$ cat config.mk
export PLATFORM = ihp-sg13g2
export DESIGN_NAME = pipelined_writeback
export DESIGN_NICKNAME = d
export VERILOG_FILES = /design/src/rtl/pipelined_writeback_pkg.sv /design/src/rtl/pipelined_writeback_load_aligner.sv /design/src/rtl/pipelined_writeback.sv
export SDC_FILE = /design/constraint.sdc
export NUM_CORES = 1
export LEC_CHECK = 0
export BUFFER_PORTS_ARGS = -buffer_cell sg13g2_buf_2
export CAP_MARGIN = 40
export CORE_MARGIN = 20
export CORE_UTILIZATION = 51
export DETAILED_ROUTE_END_ITERATION = 6
export GPL_TIMING_DRIVEN = 0
export PLACE_DENSITY_LB_ADDON = 0.12
export SYNTH_ARGS = -nofsm -noshare
export SYNTH_HDL_FRONTEND = slang
export SYNTH_SLANG_ARGS = --single-unit
export TNS_END_PERCENT = 20
$ cat constraint.sdc
create_clock -name clk -period 4.95 [get_ports clk]
set_input_delay 0.99 -clock clk [delete_from_list [all_inputs] [get_ports clk]]
set_output_delay 0.99 -clock clk [all_outputs]
set_load 0.05 [all_outputs]
$ cat src/rtl/pipelined_writeback_pkg.sv
// Shared types and constants for the writeback stage: writeback source select,
// load funct3 encodings and the FSM state enum.
package pipelined_writeback_pkg;

  typedef enum logic [1:0] {
    WB_ALU = 2'd0,
    WB_MEM = 2'd1,
    WB_PC  = 2'd2
  } wbsel_e;

  localparam logic [2:0] LB  = 3'b000;
  localparam logic [2:0] LH  = 3'b001;
  localparam logic [2:0] LW  = 3'b010;
  localparam logic [2:0] LBU = 3'b100;
  localparam logic [2:0] LHU = 3'b101;

  typedef enum logic {
    IDLE     = 1'b0,
    WAIT_MEM = 1'b1
  } state_e;

endpackage

$ cat src/rtl/pipelined_writeback_load_aligner.sv
// Combinational load aligner: picks the addressed byte/halfword out of the raw
// memory word and sign- or zero-extends it according to the load funct3.
module load_aligner
  import pipelined_writeback_pkg::*;
#(
  parameter int DWIDTH = 32
) (
  input  logic [DWIDTH-1:0] raw_data,
  input  logic [1:0]        offset,
  input  logic [2:0]        funct3,
  output logic [DWIDTH-1:0] load_data
);

  logic [7:0]  sel_byte;
  logic [15:0] sel_half;

  always_comb begin
    // NOTE: every combinationally written signal gets a default first, so no path can infer a latch.
    sel_byte  = raw_data[7:0];
    sel_half  = raw_data[15:0];
    load_data = raw_data;

    case (offset)
      2'd1:    sel_byte = raw_data[15:8];
      2'd2:    sel_byte = raw_data[23:16];
      2'd3:    sel_byte = raw_data[31:24];
      default: sel_byte = raw_data[7:0];
    endcase

    // Halfword loads ignore offset[0]; misalignment is not trapped.
    if (offset[1]) sel_half = raw_data[31:16];

    case (funct3)
      LB:      load_data = {{(DWIDTH-8){sel_byte[7]}}, sel_byte};
      LBU:     load_data = {{(DWIDTH-8){1'b0}}, sel_byte};
      LH:      load_data = {{(DWIDTH-16){sel_half[15]}}, sel_half};
      LHU:     load_data = {{(DWIDTH-16){1'b0}}, sel_half};
      default: load_data = raw_data;
    endcase
  end

endmodule

$ cat src/rtl/pipelined_writeback.sv
// Registered writeback stage: accepts one retiring instruction per cycle, waits
// for load data when needed, and drives the register-file write port, PC redirect
// and retired-instruction counter.
module pipelined_writeback
  import pipelined_writeback_pkg::*;
#(
  parameter int DWIDTH   = 32,
  parameter int AWIDTH   = 32,
  parameter int RWIDTH   = 5,
  parameter int CNTWIDTH = 64
) (
  input  logic                clk,
  input  logic                reset,
  input  logic                in_valid_i,
  output logic                in_ready_o,
  input  logic [AWIDTH-1:0]   pc_i,
  input  logic [DWIDTH-1:0]   alu_res_i,
  input  logic [RWIDTH-1:0]   rd_i,
  input  logic                rd_we_i,
  input  logic [1:0]          wbsel_i,
  input  logic                brtaken_i,
  input  logic                is_load_i,
  input  logic [2:0]          ld_funct3_i,
  input  logic                flush_i,
  input  logic                mem_rsp_valid_i,
  input  logic [DWIDTH-1:0]   mem_rsp_data_i,
  output logic                wb_valid_o,
  output logic                rd_we_o,
  output logic [RWIDTH-1:0]   rd_addr_o,
  output logic [DWIDTH-1:0]   writeback_data_o,
  output logic                redirect_o,
  output logic [AWIDTH-1:0]   next_pc_o,
  output logic [CNTWIDTH-1:0] instret_o
);

  state_e state_q, state_d;

  logic [AWIDTH-1:0] pc_q;
  logic [DWIDTH-1:0] alu_q;
  logic [RWIDTH-1:0] rd_q;
  logic              rd_we_q;
  logic [1:0]        wbsel_q;
  logic              brtaken_q;
  logic [2:0]        funct3_q;

  logic accept;
  logic commit;

  assign in_ready_o = (state_q == IDLE);
  assign accept     = in_valid_i & in_ready_o & ~flush_i;

  always_ff @(posedge clk or posedge reset) begin
    if (reset) state_q <= IDLE;
    else       state_q <= state_d;
  end

  always_comb begin
    state_d = state_q;
    commit  = 1'b0;
    case (state_q)
      IDLE: begin
        if (accept) begin
          if (is_load_i) state_d = WAIT_MEM;
          else           commit  = 1'b1;
        end
      end
      WAIT_MEM: begin
        // Flush wins over a same-cycle response, which is then simply dropped.
        if (flush_i) begin
          state_d = IDLE;
        end else if (mem_rsp_valid_i) begin
          state_d = IDLE;
          commit  = 1'b1;
        end
      end
      default: state_d = IDLE;
    endcase
  end

  // Non-loads commit straight from the inputs; loads commit from the latched fields.
  logic              use_in;
  logic [AWIDTH-1:0] src_pc;
  logic [DWIDTH-1:0] src_alu;
  logic [RWIDTH-1:0] src_rd;
  logic              src_we;
  logic [1:0]        src_wbsel;
  logic              src_br;
  logic [2:0]        src_funct3;

  assign use_in     = (state_q == IDLE);
  assign src_pc     = use_in ? pc_i        : pc_q;
  assign src_alu    = use_in ? alu_res_i   : alu_q;
  assign src_rd     = use_in ? rd_i        : rd_q;
  assign src_we     = use_in ? rd_we_i     : rd_we_q;
  assign src_wbsel  = use_in ? wbsel_i     : wbsel_q;
  assign src_br     = use_in ? brtaken_i   : brtaken_q;
  assign src_funct3 = use_in ? ld_funct3_i : funct3_q;

  logic [DWIDTH-1:0] load_data;

  load_aligner #(.DWIDTH(DWIDTH)) u_load_aligner (
    .raw_data  (mem_rsp_data_i),
    .offset    (src_alu[1:0]),
    .funct3    (src_funct3),
    .load_data (load_data)
  );

  logic [AWIDTH-1:0] pc_plus4;
  logic [AWIDTH-1:0] next_pc;
  logic [DWIDTH-1:0] wb_data;

  assign pc_plus4 = src_pc + AWIDTH'(4);
  assign next_pc  = src_br ? {src_alu[AWIDTH-1:1], 1'b0} : pc_plus4;

  always_comb begin
    wb_data = src_alu;
    case (src_wbsel)
      WB_MEM:  wb_data = load_data;
      WB_PC:   wb_data = DWIDTH'(pc_plus4);
      default: wb_data = src_alu;
    endcase
  end

  always_ff @(posedge clk or posedge reset) begin
    if (reset) begin
      pc_q      <= '0;
      alu_q     <= '0;
      rd_q      <= '0;
      rd_we_q   <= 1'b0;
      wbsel_q   <= '0;
      brtaken_q <= 1'b0;
      funct3_q  <= '0;
    end else if (accept) begin
      // NOTE: sequential state uses non-blocking assignments so every register samples pre-edge values.
      pc_q      <= pc_i;
      alu_q     <= alu_res_i;
      rd_q      <= rd_i;
      rd_we_q   <= rd_we_i;
      wbsel_q   <= wbsel_i;
      brtaken_q <= brtaken_i;
      funct3_q  <= ld_funct3_i;
    end
  end

  always_ff @(posedge clk or posedge reset) begin
    if (reset) begin
      wb_valid_o       <= 1'b0;
      rd_we_o          <= 1'b0;
      redirect_o       <= 1'b0;
      rd_addr_o        <= '0;
      writeback_data_o <= '0;
      next_pc_o        <= '0;
      instret_o        <= '0;
    end else begin
      wb_valid_o <= commit;
      rd_we_o    <= commit & src_we & (src_rd != '0);
      redirect_o <= commit & src_br;
      // Data/address outputs hold between commits.
      if (commit) begin
        rd_addr_o        <= src_rd;
        writeback_data_o <= wb_data;
        next_pc_o        <= next_pc;
        instret_o        <= instret_o + CNTWIDTH'(1);
      end
    end
  end

endmodule

$ cat ihp-sg13g2_excerpts/config.mk
# Some lines of ihp-sg13g2/config.mk
# The design's config.mk overrides what is set with ?=.
export DONT_USE_CELLS += \
sg13g2_lgcp_1 \
sg13g2_sighold \
sg13g2_slgcp_1 \
sg13g2_dfrbp_2
export CORE_MARGIN ?= 17.5
export PLACE_DENSITY ?= 0.65
export MIN_ROUTING_LAYER    ?= Metal2
export MAX_ROUTING_LAYER    ?= Metal5
$ cat ihp-sg13g2_excerpts/tech.lef
# Some lines of ihp-sg13g2/lef/sg13g2_tech.lef
LAYER Metal2
  TYPE ROUTING ;
  DIRECTION VERTICAL ;
  PITCH 0.48 ;
  WIDTH 0.20 ;
END Metal2
LAYER Metal3
  TYPE ROUTING ;
  DIRECTION HORIZONTAL ;
  PITCH 0.42 ;
  WIDTH 0.20 ;
END Metal3
LAYER Metal4
  TYPE ROUTING ;
  DIRECTION VERTICAL ;
  PITCH 0.48 ;
  WIDTH 0.20 ;
END Metal4
LAYER Metal5
  TYPE ROUTING ;
  DIRECTION HORIZONTAL ;
  PITCH 0.42 ;
  WIDTH 0.20 ;
END Metal5
# Some lines of ihp-sg13g2/lef/sg13g2_stdcell.lef
SITE CoreSite
  CLASS CORE ;
  SIZE 0.48 BY 3.78 ;
END CoreSite
$ cat ihp-sg13g2_excerpts/setRC.tcl
# Some lines of ihp-sg13g2/setRC.tcl
# kohm/um and pF/um, for estimates until the routed wires are extracted.
set_layer_rc -layer Metal2 -resistance 2.53519E-03 -capacitance 1.69121E-04
set_layer_rc -layer Metal3 -resistance 1.54329E-03 -capacitance 1.82832E-04
set_layer_rc -layer Metal4 -resistance 6.31424E-04 -capacitance 1.66454E-04
set_layer_rc -layer Metal5 -resistance 6.84051E-04 -capacitance 8.57431E-05
set_wire_rc -signal -resistance 2.07259E-03 -capacitance 1.73072E-04
set_wire_rc -clock -resistance 2.48603E-03 -capacitance 1.44812E-04
$ cat ihp-sg13g2_excerpts/cells.lib
/* Parts of the Liberty data used for synthesis and timing (excerpt, values as in the source). It
   holds, for a selection of cell families, the type with the most total area after synthesis. It
   also covers part of the worst setup path after layout. Some of that path's arcs have their delay
   table, with only the index points near the path's slews and loads. Of an arc's conditions, only
   those that set its delay on the path are kept. The other tables are samples, cut to their first
   index points. Everything else is left out. */
/* ihp-sg13g2/lib/sg13g2_stdcell_typ_1p20V_25C.lib */
library (sg13g2_stdcell_typ_1p20V_25C) {
  delay_model : table_lookup;
  capacitive_load_unit (1,pf);
  leakage_power_unit : "1pW";
  time_unit : "1ns";
  voltage_unit : "1V";
  input_threshold_pct_fall : 50;
  input_threshold_pct_rise : 50;
  nom_temperature : 25;
  nom_voltage : 1.2;
  output_threshold_pct_fall : 50;
  output_threshold_pct_rise : 50;
  slew_lower_threshold_pct_fall : 20;
  slew_lower_threshold_pct_rise : 20;
  slew_upper_threshold_pct_fall : 80;
  slew_upper_threshold_pct_rise : 80;
  operating_conditions (sg13g2_stdcell_typ_1p20V_25C) {
    process : 1;
    temperature : 25;
    voltage : 1.2;
  }
  power_lut_template (POWER_7x7ds1) {
    variable_1 : input_transition_time;
    variable_2 : total_output_net_capacitance;
  }
  lu_table_template (TIMING_DELAY_7x7ds1) {
    variable_1 : input_net_transition;
    variable_2 : total_output_net_capacitance;
  }
  power_lut_template (passive_POWER_7x1ds1) {
    variable_1 : input_transition_time;
  }
  cell (sg13g2_buf_1) {
    area : 7.2576;
    pin (X) {
      direction : "output";
      function : "A";
      max_capacitance : 0.3;
      timing () {
        related_pin : "A";
        timing_sense : positive_unate;
        timing_type : combinational;
        cell_rise (TIMING_DELAY_7x7ds1) {
          index_1 ("0.0186, 0.0966");
          index_2 ("0.039, 0.0648, 0.108");
          values ( \
            "0.158891, 0.230819, 0.350969", \
            "0.192875, 0.26469, 0.385024" \
          );
        }
      }
    }
    pin (A) {
      direction : "input";
      capacitance : 0.00226339;
    }
  }
  cell (sg13g2_buf_16) {
    area : 45.36;
    pin (X) {
      direction : "output";
      function : "A";
      max_capacitance : 4.8;
      timing () {
        related_pin : "A";
        timing_sense : positive_unate;
        timing_type : combinational;
        cell_rise (TIMING_DELAY_7x7ds1) {
          index_1 ("0.0186, 0.0966");
          index_2 ("0.001, 0.3744, 0.624");
          values ( \
            "0.0559696, 0.129942, 0.174003", \
            "0.09361, 0.168776, 0.212744" \
          );
        }
      }
    }
    pin (A) {
      direction : "input";
      capacitance : 0.0170499;
    }
  }
  cell (sg13g2_buf_2) {
    area : 9.072;
    pin (X) {
      direction : "output";
      function : "A";
      max_capacitance : 0.6;
      timing () {
        related_pin : "A";
        timing_sense : positive_unate;
        timing_type : combinational;
        cell_rise (TIMING_DELAY_7x7ds1) {
          index_1 ("0.174, 0.3294");
          index_2 ("0.001, 0.0468");
          values ( \
            "0.117733, 0.190429", \
            "0.152792, 0.229717" \
          );
        }
      }
    }
    pin (A) {
      direction : "input";
      capacitance : 0.00261926;
    }
  }
  cell (sg13g2_buf_8) {
    area : 23.5872;
    pin (X) {
      direction : "output";
      function : "A";
      max_capacitance : 2.4;
      timing () {
        related_pin : "A";
        timing_sense : positive_unate;
        timing_type : combinational;
        cell_rise (TIMING_DELAY_7x7ds1) {
          index_1 ("0.0186, 0.0966, 0.174");
          index_2 ("0.001, 0.1872");
          values ( \
            "0.0558704, 0.128711", \
            "0.0936785, 0.167695", \
            "0.118276, 0.194256" \
          );
        }
      }
    }
    pin (A) {
      direction : "input";
      capacitance : 0.00856578;
    }
  }
  cell (sg13g2_dfrbpq_1) {
    area : 48.9888;
    cell_leakage_power : 510.516;
    pin (Q) {
      direction : "output";
      function : "IQ";
      max_capacitance : 0.3;
      timing () {
        related_pin : "CLK";
        timing_sense : non_unate;
        timing_type : rising_edge;
        cell_rise (TIMING_DELAY_7x7ds1) {
          index_1 ("0.0186, 0.0966, 0.174");
          index_2 ("0.001, 0.0234");
          values ( \
            "0.156312, 0.221556", \
            "0.193883, 0.259702", \
            "0.219552, 0.28525" \
          );
        }
      }
    }
    pin (CLK) {
      direction : "input";
      capacitance : 0.00276968;
      internal_power () {
        rise_power (passive_POWER_7x1ds1) {
          index_1 ("0.0186, 0.0966, 0.174");
          values ( \
            "0.0110468, 0.0106605, 0.0106869" \
          );
        }
      }
    }
    pin (D) {
      direction : "input";
      capacitance : 0.00141962;
    }
    pin (RESET_B) {
      direction : "input";
      capacitance : 0.00508666;
    }
    ff (IQ,IQN) {
      clear : "RESET_B'";
      clocked_on : "CLK";
      next_state : "D";
    }
  }
  cell (sg13g2_mux2_1) {
    area : 18.144;
    cell_leakage_power : 246.339;
    pin (X) {
      direction : "output";
      function : "(!S*A0)+(S*A1)";
      max_capacitance : 0.3;
      timing () {
        related_pin : "A1";
        timing_sense : positive_unate;
        timing_type : combinational;
        cell_fall (TIMING_DELAY_7x7ds1) {
          index_1 ("0.0186, 0.0966");
          index_2 ("0.001, 0.0234, 0.039");
          values ( \
            "0.0969935, 0.171768, 0.209285", \
            "0.128675, 0.204437, 0.242149" \
          );
        }
      }
      internal_power () {
        related_pin : "S";
        rise_power (POWER_7x7ds1) {
          index_1 ("0.0186, 0.0966");
          index_2 ("0.001, 0.0234, 0.039");
          values ( \
            "0.00907677, 0.00945737, 0.00948487", \
            "0.00898543, 0.00934673, 0.00940513" \
          );
        }
      }
    }
    pin (A0) {
      direction : "input";
      capacitance : 0.00278055;
    }
    pin (A1) {
      direction : "input";
      capacitance : 0.00288461;
    }
    pin (S) {
      direction : "input";
      capacitance : 0.00505031;
    }
  }
  cell (sg13g2_mux4_1) {
    area : 38.1024;
    pin (X) {
      direction : "output";
      function : "(A0*(!S0*!S1))+(A1*(S0*!S1))+(A2*(!S0*S1))+(A3*(S0*S1))";
      max_capacitance : 0.3;
      timing () {
        related_pin : "S0";
        timing_sense : negative_unate;
        timing_type : combinational;
        when : "(A2 * !A3 * S1)";
        cell_fall (TIMING_DELAY_7x7ds1) {
          index_1 ("0.174, 0.3294, 0.6408");
          index_2 ("0.001, 0.0234");
          values ( \
            "0.259685, 0.3404", \
            "0.296848, 0.377372", \
            "0.352369, 0.433161" \
          );
        }
      }
    }
    pin (A0) {
      direction : "input";
      capacitance : 0.0027824;
    }
    pin (A1) {
      direction : "input";
      capacitance : 0.00275974;
    }
    pin (A2) {
      direction : "input";
      capacitance : 0.00278105;
    }
    pin (A3) {
      direction : "input";
      capacitance : 0.00284281;
    }
    pin (S0) {
      direction : "input";
      capacitance : 0.00824878;
    }
    pin (S1) {
      direction : "input";
      capacitance : 0.00501805;
    }
  }
  cell (sg13g2_nand2_1) {
    area : 7.2576;
    cell_leakage_power : 81.2456;
    pin (Y) {
      direction : "output";
      function : "!(A*B)";
      max_capacitance : 0.3;
    }
    pin (A) {
      direction : "input";
      capacitance : 0.00288593;
    }
    pin (B) {
      direction : "input";
      capacitance : 0.00297812;
    }
  }
  cell (sg13g2_xnor2_1) {
    area : 14.5152;
    cell_leakage_power : 194.767;
    pin (Y) {
      direction : "output";
      function : "!(A^B)";
      max_capacitance : 0.3;
    }
    pin (A) {
      direction : "input";
      capacitance : 0.00562179;
    }
    pin (B) {
      direction : "input";
      capacitance : 0.00508831;
    }
  }
}
Use of the excerpt's cells after synthesis
- cells by type (cell ; count ; area (µm²)):
    dfrbpq_1 ; 213 ; 10434.6
    mux2_1 ; 146 ; 2649.0
    xnor2_1 ; 71 ; 1030.6
    nand2_1 ; 113 ; 820.1
    buf_1 ; 73 ; 529.8
    buf_2 ; 13 ; 117.9
    mux4_1 ; 3 ; 114.3
    buf_16 ; 1 ; 45.4
    buf_8 ; 1 ; 23.6
    other types (26) ; 525 ; 5193.5
    total ; 1159 ; 20958.9

Cell delays on the worst setup path of the routed design
Extracted parasitics: loads include the wires, and delays are computed at the effective capacitance, not at the whole load.
- path kind: register to register
- launch clock arrival: 0.3084 ns
- arc by arc (cell ; timing arc ; transitions ; wire delay to the input (ns) ; input transition (ns) ; fanout ; load (pF) ; arc delay (ns)):
    dfrbpq_1 ; CLK to Q ; rise to rise ; 0.0000 ; 0.0261 ; 1 ; 0.0092 ; 0.1838
    buf_8 ; A to X ; rise to rise ; 0.0000 ; 0.0471 ; 7 ; 0.0640 ; 0.0931
    buf_16 ; A to X ; rise to rise ; 0.0032 ; 0.0449 ; 3 ; 0.0276 ; 0.0738
    buf_1 ; A to X ; rise to rise ; 0.0004 ; 0.0219 ; 8 ; 0.0473 ; 0.1828
    buf_2 ; A to X ; rise to rise ; 0.0014 ; 0.1976 ; 3 ; 0.0192 ; 0.1520
    buf_1 ; A to X ; rise to rise ; 0.0002 ; 0.0545 ; 8 ; 0.0494 ; 0.2034
    buf_2 ; A to X ; rise to rise ; 0.0002 ; 0.2059 ; 3 ; 0.0241 ; 0.1618
    buf_1 ; A to X ; rise to rise ; 0.0001 ; 0.0637 ; 8 ; 0.0747 ; 0.2770
    buf_2 ; A to X ; rise to rise ; 0.0019 ; 0.3074 ; 3 ; 0.0216 ; 0.1820
    buf_1 ; A to X ; rise to rise ; 0.0003 ; 0.0622 ; 8 ; 0.0645 ; 0.2481
    buf_2 ; A to X ; rise to rise ; 0.0010 ; 0.2663 ; 3 ; 0.0243 ; 0.1765
    buf_1 ; A to X ; rise to rise ; 0.0003 ; 0.0659 ; 8 ; 0.0611 ; 0.2402
    buf_2 ; A to X ; rise to rise ; 0.0018 ; 0.2529 ; 3 ; 0.0358 ; 0.1918
    buf_1 ; A to X ; rise to rise ; 0.0003 ; 0.0866 ; 8 ; 0.0694 ; 0.2722
    buf_2 ; A to X ; rise to rise ; 0.0006 ; 0.2860 ; 3 ; 0.0215 ; 0.1766
    buf_1 ; A to X ; rise to rise ; 0.0002 ; 0.0615 ; 8 ; 0.0727 ; 0.2703
    mux4_1 ; S0 to X ; rise to fall ; 0.0005 ; 0.2992 ; 1 ; 0.0067 ; 0.3100
    mux2_1 ; A1 to X ; fall to fall ; 0.0001 ; 0.0527 ; 1 ; 0.0075 ; 0.1328
- arrival: 3.8493 ns
- required time: 5.1401 ns
- setup slack: 1.2908 ns

==> results.py <==
metrics = {
    "worst_setup_path": {
        "crit_type": "register to register",
        "arrival_ns": 3.85,
        "critPathLaunchType": "register",
        "critPathRequiredTime_ns": 5.14,
        "path_max_fanout": 8,
        "cp-end-kind": "register",
    },
    "clock_network": {
        "cts_buffers": 32,
        "clockRootBuffer": "buf_8",
        "cts_hold_buf": 0,
        "cts_tree": "built",
        "clock_sinks": 213,
        "post-cts-setup-buffers": 0,
        "htreeDepth": 2,
        "clkLatencyLatePin_ns": 0.31,
        "cts_resized": 0,
        "path_clk_slew_ns": 0.03,
        "clk_path_buf_depth": 3,
    },
    "sta": {
        "final_max_slew_viol_count": 0,
        "tightest_slew_ns": 0.460,
        "fmax_mhz": 273,
        "slew_headroom": 0.817,
        "timing.final.crit_share": 0.739,
        "final-setup-viol-count": 0,
        "finalSetupTns_ns": 0,
        "hold_viol": 0,
        "drv_fanout": 0,
        "final.setup_skew_ns": 0.0161,
        "timing.hold.ws_ns": 0.280,
        "rsz0062_at_grt": "false",
        "fin_crit_ns": 3.66,
    },
    "floorplanning": {
        "coreArea_um2": 39800,
        "die_w_um": 243,
        "die-area_um2": 58900,
        "taps": 0,
        "initial_core_util": 0.526,
        "io_pins": 251,
        "dieHeight_um": 243,
        "rows": 52,
    },
    "power_and_ir_drop": {
        "total_power_w": 0.00516,
        "peakVddDrop_uv": 5910,
        "p_per_area_nw_per_um2": 203,
        "p_leak_nw": 1060,
    },
    "cells_and_area": {
        "fin_area_um2": 25400,
        "fill_cells": 2030,
        "nets": 1657,
        "areaGrowthSynthToFinish_pct": 21.0,
        "diodes": 0,
        "drive_gt1_frac": 0.198,
    },
    "synth": {
        "synth.largest_area_cell": "dfrbpq_1",
        "ys_ff_latch": 213,
        "synthTopCellsByArea": "dfrbpq_1, mux2_1, xnor2_1",
        "synth_area_per_cell_um2": 18.1,
        "synth-main-ff-cell": "dfrbpq_1",
        "ys_seq_area_frac": 0.498,
        "syn_nets": 1273,
        "synth.top_cell.area_share": 0.498,
        "ys_types": 35,
        "netlist_area_um2": 21000,
        "syn_inst": 1159,
        "yosysWarnings": 1,
    },
    "worst_hold_path": {
        "min_path_type": "register to register",
    },
    "place": {
        "dp_hpwl_um": 48500,
        "globalplace.congestion": 0.544,
        "place_area_um2": 24000,
        "portBuffers": 248,
    },
    "global_routing": {
        "grt_first_pass_wirelength_um": 84300,
        "grt_max_degree": 9,
        "grt_pass1_vias": 10700,
        "globalRouteTotalUtil": 0.129,
        "overflow": 0,
        "antenna_found_initial": 0,
    },
    "detailed_routing": {
        "via_per_inst": 6.65,
        "routed_wl_um": 58800,
        "drt_iter0_drc": 643,
        "vias": 10300,
        "firstDrtPassIters": 4,
        "ant_nets": 0,
        "wl_per_cell_um": 38.1,
        "drcViolationCount": 0,
    },
    "status": {
        "outcome": "complete, no violations",
    },
    "flow_run": {
        "max-cap-violations": 0,
    },
}
layout make-up:
cell class	count	area [um^2]	share of cell area
sequential	213	10400	0.411
clock buffer	34	1410	0.0557
inverter	45	247	0.00973
buffer	90	746	0.0294
timing repair buffer	350	2990	0.118
multi-input combinational	811	9530	0.376
per-layer routing:
layer   vias to the layer above  GRT usage  routed length, um
Metal3                      409      0.223              28500
Metal1                     5015          -                  -
Metal4                       18    0.00955               3470
Metal5                        -    0.00171                288
Metal2                     4813      0.286              26600
sequential cells by signal, summed over array words and instances (netlist names), 2 cells and up:
name              flops
writeback_data_o     32
pc_q                 32
alu_q                32
funct3_q              3
wbsel_q               2
next_pc_o            32
rd_addr_o             5
rd_q                  5
instret_o            64
kinds of logic (layout without fill, tap and decap cells):
family | Yosys count | in the layout | share of synthesized area
XOR/XNOR | 98 | 98 | 0.0679
AND/OR/NAND/NOR | 368 | 368 | 0.157
AO/OA/AOI/OAI | 196 | 196 | 0.0977
buffers and inverters | 135 | 519 | 0.0474
flip-flops | 213 | 213 | 0.498
multiplexers | 149 | 149 | 0.132
power breakdown:
part / internal [W] / switching (W) / total (W)
registers: 0.00266 / 0.000114 / 0.00278
clock network: 0.000906 / 0.000510 / 0.00142
logic: 0.000332 / 0.000634 / 0.000966
total: 0.00390 / 0.00126 / 0.00516
worst paths after layout:
kind	startpoint	end	slack, ns	depth (start not counted)
min in group asynchronous	reset	next_pc_o[19]	1.22	4
min reg2reg	instret_o[63]	instret_o[63]	0.28	1
max reg2reg	state_q	next_pc_o[16]	1.29	17
max in group asynchronous	reset	pc_q[2]	2.96	7
max	state_q	next_pc_o[16]	1.29	17
min	instret_o[63]	instret_o[63]	0.28	1
per-stage QoR:
stage / utilization / setup slack [ns] / instances
after floorplan: - / 0.145 / 1159
after global placement: 0.583 / -1.43 / 1407
after detailed placement: 0.602 / 1.34 / 1509
after CTS: 0.637 / 1.29 / 1543
after global routing: 0.637 / 1.09 / 1543
final: 0.637 / 1.29 / 1543
Yosys cell counts, types with 27 or more instances:
cell and count:
a21oi_1 56, a221oi_1 36, a22oi_1 29, and2_1 46, buf_1 73, dfrbpq_1 213, inv_1 44, mux2_1 146
nand2_1 113, nand3_1 45, nor2_1 42, o21ai_1 69, xnor2_1 71, xor2_1 27
critical path, cell delays in order, from the launching register on:
cell	delay, ns
dfrbpq_1	0.18
buf_8	0.09
buf_16	0.07
buf_1	0.18
buf_2	0.15
buf_1	0.20
buf_2	0.16
buf_1	0.28
buf_2	0.18
buf_1	0.25
buf_2	0.18
buf_1	0.24
buf_2	0.19
buf_1	0.27
buf_2	0.18
buf_1	0.27
mux4_1	0.31
mux2_1	0.13
cells in the final DEF, fill, tap and decap left out, types with 27 or more instances in the layout:
| master | netlist | final |
|---|---|---|
| buf_2 | 13 | 261 |
| dfrbpq_1 | 213 | 213 |
| buf_1 | 73 | 175 |
| mux2_1 | 146 | 146 |
| nand2_1 | 113 | 113 |
| xnor2_1 | 71 | 71 |
| o21ai_1 | 69 | 69 |
| a21oi_1 | 56 | 56 |
| and2_1 | 46 | 46 |
| nand3_1 | 45 | 45 |
| inv_1 | 44 | 44 |
| nor2_1 | 42 | 42 |
| a221oi_1 | 36 | 36 |
| buf_16 | 1 | 29 |
| a22oi_1 | 29 | 29 |
| xor2_1 | 27 | 27 |
Note: power is estimated with default switching activity, not from simulation.
